### src/rtl/mem_arbiter.sv
// mem_arbiter: shares one synchronous single-port data RAM between the CPU
// load/store path and an I/O device. The CPU normally has priority, but the
// device is guaranteed a slot after STARVE_MAX consecutive CPU wins while it
// waits. All datapath/handshake outputs are combinational from the current
// state and inputs; only the FSM state and the starvation counter are stored.
module mem_arbiter #(
    parameter int DATA_W     = 8,
    parameter int ADDR_W     = 8,
    parameter int STARVE_MAX = 4
) (
    input  logic              clk,
    input  logic              reset,

    // CPU (control unit) side
    input  logic              cpu_read,
    input  logic              cpu_write,
    input  logic [ADDR_W-1:0] cpu_addr,
    input  logic [DATA_W-1:0] cpu_wdata,
    output logic [DATA_W-1:0] cpu_rdata,
    output logic              cpu_stall,

    // I/O device side
    input  logic              dev_req,
    input  logic              dev_we,
    input  logic [ADDR_W-1:0] dev_addr,
    input  logic [DATA_W-1:0] dev_wdata,
    output logic              dev_gnt,
    output logic [DATA_W-1:0] dev_rdata,
    output logic              dev_rvalid,

    // Synchronous single-port RAM
    output logic              mem_en,
    output logic              mem_we,
    output logic [ADDR_W-1:0] mem_addr,
    output logic [DATA_W-1:0] mem_wdata,
    input  logic [DATA_W-1:0] mem_rdata
);

    typedef enum logic [1:0] {
        IDLE        = 2'd0,
        CPU_RD_WAIT = 2'd1,
        DEV_RD_WAIT = 2'd2
    } state_t;

    // Counter limit narrowed to the 4-bit counter width.
    localparam logic [3:0] STARVE_LIM = 4'(STARVE_MAX);

    state_t     state_q, state_d;
    logic [3:0] starve_q, starve_d;

    logic cpu_req;
    logic dev_win;
    logic cpu_win;

    // Arbitration decision for the current IDLE cycle; a simultaneous read and
    // write from the CPU counts as a single write request.
    always_comb begin
        cpu_req = cpu_read | cpu_write;
        dev_win = 1'b0;
        cpu_win = 1'b0;
        if (!reset && state_q == IDLE) begin
            dev_win = dev_req && (!cpu_req || starve_q == STARVE_LIM);
            cpu_win = cpu_req && !dev_win;
        end
    end

    // Next-state and output decode; the RAM is only ever driven from IDLE.
    always_comb begin
        state_d    = state_q;
        mem_en     = 1'b0;
        mem_we     = 1'b0;
        mem_addr   = '0;
        mem_wdata  = '0;
        cpu_stall  = 1'b0;
        cpu_rdata  = '0;
        dev_gnt    = 1'b0;
        dev_rdata  = '0;
        dev_rvalid = 1'b0;

        if (reset) begin
            // Nothing is issued while held in reset; the CPU is simply told
            // that any request it presents is not being served.
            cpu_stall = cpu_req;
        end else begin
            unique case (state_q)
                IDLE: begin
                    if (dev_win) begin
                        dev_gnt   = 1'b1;
                        mem_en    = 1'b1;
                        mem_we    = dev_we;
                        mem_addr  = dev_addr;
                        mem_wdata = dev_wdata;
                        cpu_stall = cpu_req;
                        if (!dev_we) begin
                            state_d = DEV_RD_WAIT;
                        end
                    end else if (cpu_win) begin
                        mem_en   = 1'b1;
                        mem_addr = cpu_addr;
                        if (cpu_write) begin
                            mem_we    = 1'b1;
                            mem_wdata = cpu_wdata;
                        end else begin
                            cpu_stall = 1'b1;
                            state_d   = CPU_RD_WAIT;
                        end
                    end
                end

                CPU_RD_WAIT: begin
                    cpu_rdata = mem_rdata;
                    state_d   = IDLE;
                end

                DEV_RD_WAIT: begin
                    dev_rvalid = 1'b1;
                    dev_rdata  = mem_rdata;
                    cpu_stall  = cpu_req;
                    state_d    = IDLE;
                end

                default: begin
                    state_d = IDLE;
                end
            endcase
        end
    end

    // Starvation counter: counts CPU wins while the device is waiting and is
    // cleared as soon as the device is served or stops asking.
    always_comb begin
        starve_d = starve_q;
        if (dev_win || !dev_req) begin
            starve_d = 4'd0;
        end else if (cpu_win && starve_q < STARVE_LIM) begin
            starve_d = starve_q + 4'd1;
        end
    end

    // State registers; reset drops any read that was in flight.
    always_ff @(posedge clk or posedge reset) begin
        if (reset) begin
            state_q  <= IDLE;
            starve_q <= 4'd0;
        end else begin
            state_q  <= state_d;
            starve_q <= starve_d;
        end
    end

endmodule

### config.mk
export PLATFORM = asap7
export DESIGN_NAME = mem_arbiter
export DESIGN_NICKNAME = d
export VERILOG_FILES = /design/src/rtl/mem_arbiter.sv
export SDC_FILE = /design/constraint.sdc
export NUM_CORES = 1
export LEC_CHECK = 0
export ABC_AREA = 1
export BUFFER_PORTS_ARGS = -buffer_cell BUFx4_ASAP7_75t_R
export CORE_AREA = 1 1 6.8 7
export CORNER = BC
export DETAILED_ROUTE_END_ITERATION = 6
export DIE_AREA = 0 0 7.8 8
export HOLD_SLACK_MARGIN = 12.0
export PLACE_DENSITY_LB_ADDON = 0.1
export SLEW_MARGIN = 10
export SYNTH_ARGS = -nofsm -noshare
export SYNTH_HDL_FRONTEND = slang
export SYNTH_SLANG_ARGS = --single-unit
### constraint.sdc
# times in ps, capacitances in fF
create_clock -name clk -period 220 [get_ports clk]
set_clock_uncertainty 20 [all_clocks]
set_input_delay 0 -clock clk [delete_from_list [all_inputs] [get_ports clk]]
set_output_delay 0 -clock clk [all_outputs]
set_load 1 [all_outputs]
---- Word level (Yosys, flattened, before mapping) ----
Index checks and enable logic that the tools add are counted.
W data, S select, Z words.
cells by class
  add/subtract/negate cells ............... 1
  magnitude comparators ................... 1
  eq/ne operators ......................... 6
  muxes and demuxes ....................... 41
  bitwise gates (word level) .............. 2
  reductions and logical operators ........ 13
operators by type and width
  operator               number
  $mux W8                13
  $mux W1                20
  $mux W2                5
  $ne A3 B3 Y1 const B   3
  $mux W4                2
  $add A4 B1 Y4 const B  1
  $eq A4 B3 Y1 const B   1
  $logic_and A1 B1 Y1    4
  $logic_not A1 Y1       4
  $lt A4 B3 Y1 const B   1
  $reduce_and A4 Y1      1
  $eq A2 B1 Y1 const B   1
  $eq A2 B2 Y1 const B   1
  $logic_not A2 Y1       1
  $logic_or A1 B1 Y1     2
  $pmux W1 S2            1
  $reduce_bool A2 Y1     1
  $not A1 Y1             1
  $or A1 B1 Y1           1
word-level totals
  bits in registers ....................... 6
  input port bits ......................... 46
  output and inout bits ................... 37
  logic and storage cells ................. 66

---- Longest topological paths before layout ----
Gate-level depths: netlist of run 1.
  depth after elaboration ................. 11
  mapped depth ............................ 8
  gate-level depth less buffers ........... 8

---- Worst setup path after synthesis of run 1 ----
No wires, ideal clock.
  path kind ............................... flip-flop to flip-flop
  from .................................... register starve_q[0]
  to ...................................... register state_q[0]
  setup time .............................. 15.0 ps
  data arrival time ....................... 146.3 ps
  required time ........................... 185.0 ps
  slack ................................... 38.7 ps
  cell stages (with the launch flop) ...... 8
  buffers on the path ..................... 0
  clock period less this slack ............ 181.3 ps
  cells stage by stage .................... DFFASRHQNx1 > NAND2x1 > OAI21x1 > NAND2x2 > OAI21x1 > INVx1 > NOR2x1 > AOI21x1
on the way
  word-level cells in the longest chain between the ends .. 8
  elaborated cells on any way between the ends .. 13
  those cells by class .................... eq/ne: 4; mux: 4; reduce/logical: 5
ends and longest elaborated chain
  what                         RTL line  source
  from (decl)                  49        logic [3:0] starve_q, starve_d;
  from (signal assigned)       147       starve_q <= starve_d;
  $eq A4 B3 Y1 (*)             62        dev_win = dev_req && (!cpu_req || starve_q == STARVE_LIM);
  $logic_or A1 B1 Y1 (*)       62
  $logic_and A1 B1 Y1 (*)      62
  $logic_not A1 Y1             63        cpu_win = cpu_req && !dev_win;
  $logic_and A1 B1 Y1          63
  $mux W1                      61        if (!reset && state_q == IDLE) begin
  $ne A3 B3 Y1 (no line)       -
  $reduce_and A4 Y1 (no line)  -
  to (signal assigned)         146       state_q <= state_d;
  to (decl)                    48        state_t state_q, state_d;
Every way passes the cells marked *; elsewhere a longest branch is shown, timed or not.
A chain may end at the register's enable or synchronous reset.

---- Worst setup path after layout of run 1 ----
  from .................................... register starve_q[1]
  to ...................................... output mem_wdata[5]
on the way
  word-level cells in the longest chain between the ends .. 10
  elaborated cells on any way between the ends .. 11
  those cells by class .................... eq/ne: 1; mux: 6; reduce/logical: 4
ends and longest elaborated chain
  what                     RTL line  source
  $eq A4 B3 Y1 (*)         62
  $logic_or A1 B1 Y1 (*)   62
  $logic_and A1 B1 Y1 (*)  62
  $logic_not A1 Y1         63
  $logic_and A1 B1 Y1      63
  $mux W1                  61
  $mux W8                  97        end else if (cpu_win) begin
  $mux W8 (*)              87        if (dev_win) begin
  $mux W8 (*)              85        unique case (state_q)
  $mux W8 (*)              80        if (reset) begin
  to (decl)                35        output logic [DATA_W-1:0] mem_wdata,
Marks and branches as above.

==> out/qor.yml, run 1 <==
crit_required_ps: 200
stdcell_count: 273
setup_viol: 0
post-route-drc-count: 0
ir_drop_mv: 9.55
diodes: 0
clkSinkCount: 6
synth_area_leader_cell: "DFFASRHQNx1"
drtIter0Drc: 27
crit_type: "register to output port"
final_util: 0.789
ios: 83
min_period_over_period: 0.982
yosys-top-cells-area: "DFFASRHQNx1, AND3x1, AO22x2, AO21x1, AND4x1"
arrival_ps: 196
start_util: 0.416
r2r_start: "starve_q[0]$_DFFE_PP0P_"
power_density_nw_per_um2: 13600
yosysMostFrequentCell: "AND3x1"
place_congestion: 0.526
synth_top_flop_cell: "DFFASRHQNx1"
grt_first_pass_wirelength_microns: 721
fillCellCount: 169
die-area_sq_um: 62.4
min_path_cells: 6
leakagePower_nw: 17.4
finalWirelength_microns: 460
maxSlewHeadroom: 0.870
routed_via_density: 5.82
cp-end-kind: "output port"
slew_violations: 0
port_buffers: 82
setup_tns_ps: 0
yosys_register_bits: 6
grt_max_degree: 20
min-delay-start: "cpu_write"
grt_pass1_vias: 1646
routedWlPerCell_microns: 1.68
cts_buffers: 3
vias: 1589
drive_gt1_frac: 0.615
holdPathEnd: "state_q[0]$_DFFE_PP0P_"
rr_endpoint: "state_q[1]$_DFFE_PP0P_"
rr_worst_depth: 9
synthTopCellsByCount: "AND3x1, AO21x1, NOR2x1"
num-nets-final: 279
async_reset_ff_frac: 1.00
die_y_microns: 8
cts_root_buffer: "BUFx2"
clockBufferDepth: 2
area_growth_syn_to_layout_pct: 89.6
grtUsageTotal: 0.0894
synthCells: 117
firstDrtPassIters: 2
ys_seq_area_frac: 0.168
hp-class: "input port to register"
fp.dieW_microns: 7.80
critical_path.startpoint: "starve_q[1]$_DFFE_PP0P_"
fmax_mhz: 4630
synth_top_area_frac: 0.168
m4_length_microns: 80
layout_min_cycle_time_ps: 216
syn_avg_cell_area_sq_um: 0.115
crit_fanout: 5
power_uw: 348
rsz0062_at_grt: "true"
r2r_slack_ps: 7
hold_viol: 0
maxCapViolCount: 0
ys.warnings.count: 1
path_clk_slew_ps: 10
core-area_sq_um: 32.5
h-tree-depth: 1
overflow: 0
drtAntennaViolNets: 0
ys_types: 24
wirelength_m2_microns: 140
insertion_delay_ps: 27
placed_cells: 243
wl_m3_microns: 214
rows: 21
synth_area_sq_um: 13.5
tightest_slew_ps: 41.7
start_kind: "register"
outcome: "finished clean"
cts_tree: "done"
hpwl_microns: 354
-- registers in the layout, summed over array words and instances, names as in the netlist --
signal and cells:
state_q 2, starve_q 4
-- per-stage QoR --
step / worst slack, ps / hold WS, ps / instance area [sq um]
2_1_floorplan: 38.7 / -20.1 / 13.7
3_3_place_gp: 21.7 / -1.36 / 22.8
3_5_place_dp: 18.6 / -1.07 / 22.8
4_1_cts: 0.0573 / 12.2 / 24.7
5_1_grt: -1.18 / 14.1 / 25.6
6_report: 4.04 / 13.2 / 25.6
-- layer usage --
metal  GRT usage  part of all wire
M7             0                 0
M2         0.160              0.30
M6             0                 0
M3         0.178              0.47
M5        0.0437             0.052
M4        0.0589              0.17
-- kinds of logic (layout without fill, tap and decap cells) --
family                 Yosys count  after routing  synth area share
DFF                              6              6             0.168
AOI/OAI and AO/OA               32             32             0.273
and+or+nand+nor                 59             60             0.449
other                            1              6           0.00324
buffers and inverters           19            127             0.106
-- area by class of cell --
type / instances / area (sq um) / share of cell area
Timing Repair Buffer: 113 / 11.0 / 0.431
Multi-Input combinational cell: 92 / 10.1 / 0.394
Sequential cell: 6 / 2.27 / 0.0888
Tap cell: 42 / 1.22 / 0.0478
Inverter: 11 / 0.525 / 0.0205
Tie cell: 6 / 0.262 / 0.0103
Clock buffer: 3 / 0.219 / 0.00854
-- critical path, stage by stage (launching register included) --
cell and delay (ps):
DFFASRHQNx1 48, BUFx3 20, NAND2x2 9, OAI21x1 18
NAND2x2 19, AND4x1 23, AO21x1 12, BUFx4 17
-- report_power, final --
group	internal [mW]	total (mW)	switching, mW
Combinational	0.151	0.271	0.121
Sequential	0.0366	0.0424	0.00573
Clock	0.0181	0.0343	0.0162
-- layout by cell type, fill, tap and decap left out --
cell type    count
AND2x4           1
NAND3x1          4
AND3x1          19
AND2x2           5
OA21x2           1
NOR3x2           1
OAI21x1          5
BUFx2           18
INVx2            3
BUFx4           73
NAND2x2          4
DFFASRHQNx1      6
AND3x4           1
AO22x2           8
AOI21x1          6
AOI211x1         1
NAND2x1          6
AND4x1           8
INVx1            8
NOR2x2           2
BUFx4f          10
AO21x1          11
BUFx3           15
TIEHIx1          6
NOR2x1           9
-- repair_timing --
action,4_1_cts,5_1_grt
pin swaps,3,10
hold buffers,15,0
endpoints found under the hold margin,12,0
setup endpoints to repair,14,19
gates resized for setup,2,13
gates cloned,0,2
setup buffers,6,4
-- worst max-delay path by stage --
| stage | endpoint | slack, ps | cells past startpoint |
|---|---|---|---|
| 2_1_floorplan | state_q[0]$_DFFE_PP0P_ | 39 | 7 |
| 3_3_place_gp | mem_addr[6] | 22 | 6 |
| 3_5_place_dp | mem_addr[2] | 19 | 6 |
| 4_1_cts | mem_wdata[1] | 0.06 | 7 |
| 5_1_grt | mem_addr[1] | -1 | 7 |
| 6_report | mem_wdata[5] | 4 | 7 |
Note: power is estimated with default switching activity, not from simulation.
==> run 2: changes to the inputs <==
PLACE_DENSITY = 0.79   (was not set)
PLACE_DENSITY_LB_ADDON = not set   (was 0.1)
==> out/qor.yml, run 2 (same netlist as run 1, synthesis figures left out) <==
drtIter0Drc: 24
min-delay-start: "cpu_write"
routedWlPerCell_microns: 1.75
rr_endpoint: "state_q[1]$_DFFE_PP0P_"
outcome: "finished clean"
num-nets-final: 280
design_area_sq_um: 25.7
start_util: 0.416
top_usage_layer: "M3"
crit_required_ps: 200
final_common_cell: "BUFx4"
cts_buffers: 3
hold_viol: 0
crit_type: "register to output port"
fmax_mhz: 4630
critical_path.startpoint: "starve_q[1]$_DFFE_PP0P_"
holdPathEnd: "state_q[0]$_DFFE_PP0P_"
place_congestion: 0.573
insertion_delay_ps: 27
min_path_cells: 6
fillCellCount: 160
min_period_over_period: 0.982
use_m4: 0.0488
core-area_sq_um: 32.5
diodes: 0
crit_path_top_delay_cell: "DFFASRHQNx1"
final_cell_mix: "BUFx4, AND3x1, BUFx2, BUFx3, AO21x1"
power_density_nw_per_um2: 13300
r2r_start: "starve_q[1]$_DFFE_PP0P_"
drtAntennaViolNets: 0
vias: 1591
arrival_ps: 196
slowest_delay_ps: 48
path_buf_inv: 2
top_regs: "starve_q x4, state_q x2"
routed_via_density: 5.81
cts_tree: "done"
hpwl_microns: 380
wl_m3_microns: 234
leakagePower_nw: 17.7
largest-register: "starve_q"
setup_tns_ps: 0
fp.dieW_microns: 7.80
slew_violations: 0
tightest_slew_ps: 56.4
maxCapViolCount: 0
r2r_slack_ps: 4
finalWirelength_microns: 480
grtUsagem3: 0.190
cp_common_cell: "NAND2x2"
post-route-drc-count: 0
place_area_sq_um: 22.8
clkSinkCount: 6
die-area_sq_um: 62.4
grt_max_degree: 17
die_y_microns: 8
port_buffers: 82
rr_worst_depth: 10
grt_first_pass_wirelength_microns: 711
firstDrtPassIters: 2
cp-end-kind: "output port"
wirelength_m2_microns: 150
path_clk_slew_ps: 10
grt_pass1_vias: 1571
h-tree-depth: 1
hp-class: "input port to register"
ir_drop_mv: 8.20
m4_length_microns: 66
start_kind: "register"
largest_reg_flops: 4
setup_viol: 0
cts_root_buffer: "BUFx2"
hold_slack_ps: 14.6
crit_family: "simple AND/OR/NAND/NOR gates"
maxSlewHeadroom: 0.824
globalRoutem2Util: 0.153
clockBufferDepth: 2
drive_gt1_frac: 0.616
crit_fanout: 5
overflow: 0
crit_chain: "BUFx3 > NAND2x2 > OAI21x1 > NAND2x2 > AND4x1 > AO21x1 > BUFx4"
ios: 83
grtUsageTotal: 0.0880
layout_min_cycle_time_ps: 216
area_growth_syn_to_layout_pct: 90.1
rows: 21
-- run 2: cell types whose count changed in the layout (fill, tap and decap cells not counted), sizes merged --
cell | previous run | this run
BUF | 116 | 117
-- run 2: per-layer routing --
layer / share of wire / vias to the layer above
M7: 0 / -
M6: 0 / 0
M5: 0.060 / 0
M4: 0.14 / 34
M3: 0.49 / 130
M2: 0.31 / 790
M1: - / 637
-- run 2: layout make-up --
cell class,count,area [sq um],share of cell area
multi-input combinational,92,9.96,0.388
tap,42,1.22,0.0477
timing repair buffer,114,11.2,0.436
clock buffer,3,0.219,0.00852
inverter,11,0.539,0.0210
tie,6,0.262,0.0102
sequential,6,2.27,0.0886
-- run 2: worst register-to-register path: cells and delay by family (launching register included) --
| kind | cells | stage delay, ps |
|---|---|---|
| flip-flops | 1 | 48 |
| AO/OA/AOI/OAI | 3 | 35 |
| AND/OR/NAND/NOR | 4 | 49 |
| buffers and inverters | 3 | 50 |
-- run 2: metrics by stage --
step,setup WS (ps),power [mW],std cells,util
finish,3.93,0.342,274,0.791
CTS,2.87,0.331,264,0.754
floorplan,38.7,0.200,122,-
detailed placement,19.4,0.283,242,0.701
global route,-0.514,0.353,274,0.791
global placement,23.9,0.280,242,0.701
-- run 2: what timing repair did --
item                       4_1_cts  5_1_grt
setup buffers                    4       10
resized for setup                0       11
cloned                           0        1
setup endpoints to repair        9       17
pin swaps                        1        7
hold endpoints to repair        12        0
hold buffers                    15        0
-- run 2: report_power, final --
group	internal, mW	leakage [nW]	total (mW)	switching, mW
Clock	0.0181	0.130	0.0332	0.0151
Combinational	0.147	16.9	0.267	0.119
Sequential	0.0367	0.624	0.0415	0.00485
Total	0.202	17.7	0.342	0.139
-- run 2: worst max-delay path by stage --
| stage | endpoint | depth (start not counted) |
|---|---|---|
| global route | mem_addr[2] | 8 |
| floorplan | state_q[0]$_DFFE_PP0P_ | 7 |
| global placement | mem_wdata[1] | 6 |
| detailed placement | mem_wdata[6] | 6 |
| finish | mem_wdata[6] | 7 |
| CTS | mem_wdata[0] | 7 |
